$ cat src/rtl/async_fifo_rd_drain_pkg.sv
// Shared types and constants for the async FIFO read-side drain logic.
package async_fifo_pkg;

   typedef enum logic [1:0] {
      IDLE = 2'd0,
      RUN  = 2'd1,
      STOP = 2'd2
   } rd_drain_state_e;

   localparam int BUF_DEPTH_MIN = 2;

endpackage

$ cat src/rtl/async_fifo_rd_drain_skid_buf.sv
// Small register FIFO that lands FIFO read data and holds it stable under backpressure.
// Head entry is presented combinationally; push and pop on the same edge keep occupancy.
module rd_skid_buf #(
   parameter int WIDTH = 32,
   parameter int DEPTH = 2
) (
   input  logic                         read_clk,
   input  logic                         async_rst,
   input  logic                         push,
   input  logic [WIDTH-1:0]             push_data,
   input  logic                         pop,
   output logic [WIDTH-1:0]             head_data,
   output logic [$clog2(DEPTH+1)-1:0]   occupancy,
   output logic                         not_empty
);
   localparam int PW = (DEPTH > 1) ? $clog2(DEPTH) : 1;
   localparam int OW = $clog2(DEPTH + 1);

   logic [WIDTH-1:0] mem [DEPTH];
   logic [PW-1:0]    wr_ptr;
   logic [PW-1:0]    rd_ptr;

   function automatic logic [PW-1:0] ptr_inc(input logic [PW-1:0] p);
      return (p == PW'(DEPTH - 1)) ? '0 : p + PW'(1);
   endfunction

   // Storage is reset so the stream data port reads zero straight out of reset.
   always_ff @(posedge read_clk or negedge async_rst) begin
      if (!async_rst) begin
         for (int i = 0; i < DEPTH; i++) mem[i] <= '0;
         wr_ptr    <= '0;
         rd_ptr    <= '0;
         occupancy <= '0;
      end else begin
         if (push) begin
            mem[wr_ptr] <= push_data;
            wr_ptr      <= ptr_inc(wr_ptr);
         end
         if (pop) rd_ptr <= ptr_inc(rd_ptr);
         if (push && !pop)      occupancy <= occupancy + OW'(1);
         else if (!push && pop) occupancy <= occupancy - OW'(1);
      end
   end

   assign head_data = mem[rd_ptr];
   assign not_empty = (occupancy != '0);

   a_no_overflow : assert property (@(posedge read_clk) disable iff (!async_rst)
      !(push && !pop && (occupancy == OW'(DEPTH))));
   a_no_underflow : assert property (@(posedge read_clk) disable iff (!async_rst)
      !(pop && (occupancy == '0)));

endmodule

$ cat src/rtl/async_fifo_rd_drain.sv
// Read-domain drain of the async FIFO: credit-limited reads into a skid buffer, framed into
// BURST_LEN-beat bursts on a valid/ready stream. ASYNC_FIFO_RD_STATS_EN adds a stall counter.
module async_fifo_rd_drain
   import async_fifo_pkg::*;
#(
   parameter int WIDTH     = 32,
   parameter int BURST_LEN = 8,
   parameter int BUF_DEPTH = 2
) (
   input  logic             read_clk,
   input  logic             async_rst,
   input  logic             enable,
   input  logic             fifo_empty,
   input  logic [WIDTH-1:0] fifo_data,
   output logic             fifo_rd_en,
   output logic             m_valid,
   input  logic             m_ready,
   output logic [WIDTH-1:0] m_data,
   output logic             m_last,
   output logic             busy
`ifdef ASYNC_FIFO_RD_STATS_EN
   ,
   output logic [15:0]      stall_cnt
`endif
);
   localparam int CW = (BURST_LEN > 1) ? $clog2(BURST_LEN) : 1;
   localparam int OW = $clog2(BUF_DEPTH + 1);
   localparam logic [CW-1:0] LAST_BEAT = CW'(BURST_LEN - 1);

   if (BUF_DEPTH < BUF_DEPTH_MIN) begin : g_depth_chk
      $error("BUF_DEPTH below BUF_DEPTH_MIN");
   end

   rd_drain_state_e state, state_nxt;
   logic            inflight;
   logic [CW-1:0]   beat_cnt;
   logic [CW-1:0]   iss_cnt;
   logic [OW-1:0]   occ;
   logic [OW:0]     pend;
   logic            pop;
   logic            credit;
   logic            burst_open;

   rd_skid_buf #(
      .WIDTH (WIDTH),
      .DEPTH (BUF_DEPTH)
   ) u_buf (
      .read_clk  (read_clk),
      .async_rst (async_rst),
      .push      (inflight),
      .push_data (fifo_data),
      .pop       (pop),
      .head_data (m_data),
      .occupancy (occ),
      .not_empty (m_valid)
   );

   // A beat leaving this cycle frees its slot in time for a read issued now.
   assign pop        = m_valid & m_ready;
   assign pend       = {1'b0, occ} + (OW+1)'(inflight) - (OW+1)'(pop);
   assign credit     = (pend < (OW+1)'(BUF_DEPTH));
   assign burst_open = (iss_cnt != '0);
   assign m_last     = m_valid & (beat_cnt == LAST_BEAT);
   assign busy       = (state != IDLE);

   always_comb begin
      state_nxt  = state;
      fifo_rd_en = 1'b0;
      unique case (state)
         IDLE: begin
            if (enable && !fifo_empty) state_nxt = RUN;
         end
         RUN: begin
            fifo_rd_en = !fifo_empty && credit;
            if (!enable) state_nxt = STOP;
         end
         STOP: begin
            // Only finish the burst already started on the read side.
            fifo_rd_en = !fifo_empty && credit && burst_open;
            if (enable) state_nxt = RUN;
            else if (occ == '0 && !inflight && beat_cnt == '0) state_nxt = IDLE;
         end
         default: state_nxt = IDLE;
      endcase
   end

   always_ff @(posedge read_clk or negedge async_rst) begin
      if (!async_rst) begin
         state    <= IDLE;
         inflight <= 1'b0;
         beat_cnt <= '0;
         iss_cnt  <= '0;
      end else begin
         state    <= state_nxt;
         inflight <= fifo_rd_en;
         if (pop)        beat_cnt <= (beat_cnt == LAST_BEAT) ? '0 : beat_cnt + CW'(1);
         if (fifo_rd_en) iss_cnt  <= (iss_cnt == LAST_BEAT) ? '0 : iss_cnt + CW'(1);
      end
   end

`ifdef ASYNC_FIFO_RD_STATS_EN
   always_ff @(posedge read_clk or negedge async_rst) begin
      if (!async_rst) begin
         stall_cnt <= '0;
      end else if (m_valid && !m_ready && stall_cnt != 16'hFFFF) begin
         stall_cnt <= stall_cnt + 16'd1;
      end
   end
`endif

endmodule

$ cat config.mk
export PLATFORM = ihp-sg13g2
export DESIGN_NAME = async_fifo_rd_drain
export DESIGN_NICKNAME = d
export VERILOG_FILES = /design/src/rtl/async_fifo_rd_drain_pkg.sv /design/src/rtl/async_fifo_rd_drain_skid_buf.sv /design/src/rtl/async_fifo_rd_drain.sv
export SDC_FILE = /design/constraint.sdc
export NUM_CORES = 1
export LEC_CHECK = 0
export BUFFER_PORTS_ARGS = -buffer_cell sg13g2_buf_2
export CAP_MARGIN = 20
export CELL_PAD_IN_SITES_DETAIL_PLACEMENT = 0
export CELL_PAD_IN_SITES_GLOBAL_PLACEMENT = 1
export CORE_AREA = 18 18 129 132
export CTS_BUF_LIST = sg13g2_buf_4
export DETAILED_ROUTE_END_ITERATION = 7
export DIE_AREA = 0 0 147 150
export PLACE_DENSITY = 0.86
export SLEW_MARGIN = 20
export SYNTH_ARGS = -nofsm -noshare
export SYNTH_HDL_FRONTEND = slang
export SYNTH_SLANG_ARGS = --single-unit
export TNS_END_PERCENT = 20
$ cat constraint.sdc
create_clock -name read_clk -period 2.74 [get_ports read_clk]
set_input_delay 0.548 -clock read_clk [delete_from_list [all_inputs] [get_ports read_clk]]
set_output_delay 0.548 -clock read_clk [all_outputs]
set_load 0.02 [all_outputs]
==> impl_metrics.py <==
metrics = {
    "run_status": {
        "status": "complete, but fails checks",
        "violations": "fanout limit",
    },
    "yosys": {
        "synth_area_leader_cell": "dfrbpq_1",
        "yosysUniqueCellTypes": 21,
        "synth_most_common_cell": "mux2_1",
        "syn_inst": 230,
        "synth_comb_area_leader": "multiplexers",
        "yosys-top-cells-area": "dfrbpq_1 62%, mux2_1 29%, xnor2_1 1.7%",
        "yosys-top-cells-count": "96 x mux2_1, 77 x dfrbpq_1, 10 x buf_2",
        "synth_warnings": 1,
        "muxShareOfSynthArea_pct": 28.7,
        "synthSimpleGateAreaFrac_pct": 4.00,
        "ys_seq_area_share_pct": 62.1,
        "netlist.area_leader.share_pct": 62.1,
        "ys_seq_elements": 77,
        "avgSynthCellArea_um2": 26.4,
        "synth_fp_nets": 267,
        "synth-main-ff-cell": "dfrbpq_1",
        "yosys.area_share.xor_xnor_pct": 2.15,
        "netlist_area_mm2": 0.00608,
        "synth_compound_area_share_pct": 1.22,
    },
    "clocking": {
        "cts_tree": "built",
        "clk_latency_ns": 0.28,
        "post_cts_resized": 0,
        "postCtsSetupBuffers": 0,
        "postCtsHoldBufs": 0,
        "cts_made_buffers": 17,
        "cts_buffer_depth": 2,
        "cts.reportedPaths.clkPinSlew_ns": 0.04,
        "htreeDepth": 4,
        "root_buffer": "buf_4",
        "clock-sinks": 77,
    },
    "worst_setup_path": {
        "worstPathArrival_ns": 1.43,
        "r2r-start": "inflight",
        "endpoint_kind": "primary output",
        "worst-r2r-setup-slack_ns": 1.26,
        "r2r_cells": 4,
        "path_class": "flip-flop to primary output",
        "r2r_end": "u_buf.mem[62]",
        "cp_max_fo": 8,
        "start_kind": "flip-flop",
        "cp.required_ns": 2.19,
    },
    "grt": {
        "antenna_found_initial": 0,
        "grt_pass1_vias": 2299,
        "grt_max_degree": 17,
        "grt_usage_pct": 6.48,
        "gr-total-overflow": 0,
        "grt_pass1_wl_mm": 15.4,
    },
    "sta": {
        "drv_fanout": 1,
        "worst_slew_pin_slew_ns": 0.358,
        "setup_tns_ns": 0,
        "clock_skew_ns": 0.00421,
        "slew_viol_final": 0,
        "setup_slack_ns": 0.764,
        "setup_violations": 0,
        "post-route-period-util_pct": 72.1,
        "rsz0062_at_grt": "no",
        "relSlewSlack_pct": 85.7,
        "hold_viol_final": 0,
        "min_period_ns": 1.98,
        "max_freq_mhz": 506,
    },
    "placement": {
        "gp_congestion": 0.473,
        "hpwl_mm": 7.52,
        "numPortBuffers": 72,
        "place_ws_ns": 0.978,
    },
    "floorplanning": {
        "start_util_pct": 50.2,
        "fp.dieW_um": 147,
        "n_tap_cell": 0,
        "core_area_mm2": 0.0121,
        "rows": 29,
        "die_h_um": 150,
        "die_area_mm2": 0.0221,
        "io_pins": 73,
    },
    "flow_run": {
        "cap_violations": 0,
    },
    "finish": {
        "regArea_mm2": 0.00377,
        "finalNetCount": 371,
        "multi_input_area_mm2": 0.00219,
        "num_antenna_cells": 0,
        "synthToLayoutAreaGrowth_pct": 16.3,
        "fillCellCount": 620,
        "drive_above_1_share_pct": 26.6,
    },
    "power_and_ir_drop": {
        "power.leakage_uw": 0.358,
        "power.density_mw_per_mm2": 606,
        "peakVddDrop_v": 0.00616,
        "finalPower_uw": 4280,
    },
    "drt": {
        "drc": 0,
        "viasPerCell": 5.93,
        "ant_nets": 0,
        "dr_wl_metal3_mm": 4.17,
        "postRouteWirelength_mm": 9.63,
        "metal4_length_um": 57,
        "drt-metal2-wl_mm": 5.40,
        "wl_per_cell_um": 28.8,
        "first_pass_iters": 4,
        "vias": 1987,
        "top_layer_used": "Metal4",
        "first_iter_violations": 81,
    },
    "min_path": {
        "holdPathEnd": "iss_cnt[2]",
        "whs_path_depth": 1,
        "min_from": "iss_cnt[2]",
        "hold_path_class": "flip-flop to flip-flop",
    },
}
## cells by family (layout without fill, tap and decap cells)
group                     count (synthesis)  in the layout
DFF                                      77             77
buffers and inverters                    14            119
AOI/OAI and AO/OA                         8              8
and+or+nand+nor                          26             26
xor gates and xnor gates                  9              9
muxes                                    96             96
## state kept, by name, summed over array words and instances, names as in the netlist
signal and flops:
u_buf.mem 64, beat_cnt 3, iss_cnt 3, state 2, u_buf.occupancy 2, inflight 1, u_buf.rd_ptr 1, u_buf.wr_ptr 1
## metal layers
metal,GRT usage [%],up-vias
Metal4,0,0
Metal5,0,-
Metal1,-,1091
Metal2,16.7,888
Metal3,10.1,8
## worst max-delay path, cell delays in order, from the launching register on
cell and delay, ns:
dfrbpq_1 0.28, buf_1 0.26, buf_1 0.28, mux2_1 0.22, buf_2 0.10
## through the flow
stage	instance area [um^2]	cells	hold WS [ns]	utilization (%)
floorplan	6080	230	0.260	-
global placement	6810	315	0.270	56.3
detailed placement	6810	315	0.274	56.3
CTS	7070	335	0.286	58.4
global route	7070	335	0.306	58.4
finish	7070	335	0.282	58.4
## final cells by class
cell class,instances,area share (%)
Multi-Input combinational cell,139,31.0
Clock buffer,17,3.49
Timing Repair Buffer,97,11.8
Clock inverter,3,0.231
Sequential cell,77,53.3
Inverter,2,0.154
## cell usage in the layout (no fill, tap or decap)
cell type / count
nor2b_1: 4
xor2_1: 2
and4_1: 2
dfrbpq_1: 77
mux2_1: 96
nand4_1: 3
a21oi_1: 3
nand2_1: 5
or2_1: 2
nor3_1: 1
inv_1: 5
buf_4: 17
a22oi_1: 1
buf_1: 25
buf_2: 72
nor2_1: 1
o21ai_1: 4
nor4_1: 1
nand3_1: 1
nand2b_1: 4
xnor2_1: 7
and2_1: 2
## report_power, final
part / total [uW] / switching [uW] / internal, uW
combinational: 1340 / 573 / 764
clock: 468 / 239 / 229
sequential: 2480 / 210 / 2270
total: 4280 / 1020 / 3260
## worst max-delay path by stage
stage                     depth (start not counted)          to  slack [ns]    startpoint
after floorplan                                   3  fifo_rd_en        1.20       m_ready
after global placement                            5  fifo_rd_en        1.02       m_ready
after detailed placement                          5  fifo_rd_en        0.98       m_ready
after CTS                                         4  m_data[21]        0.71  u_buf.rd_ptr
after global routing                              4  m_data[21]        0.60  u_buf.rd_ptr
final                                             4  m_data[21]        0.76  u_buf.rd_ptr
(Power assumes the default switching activity.)
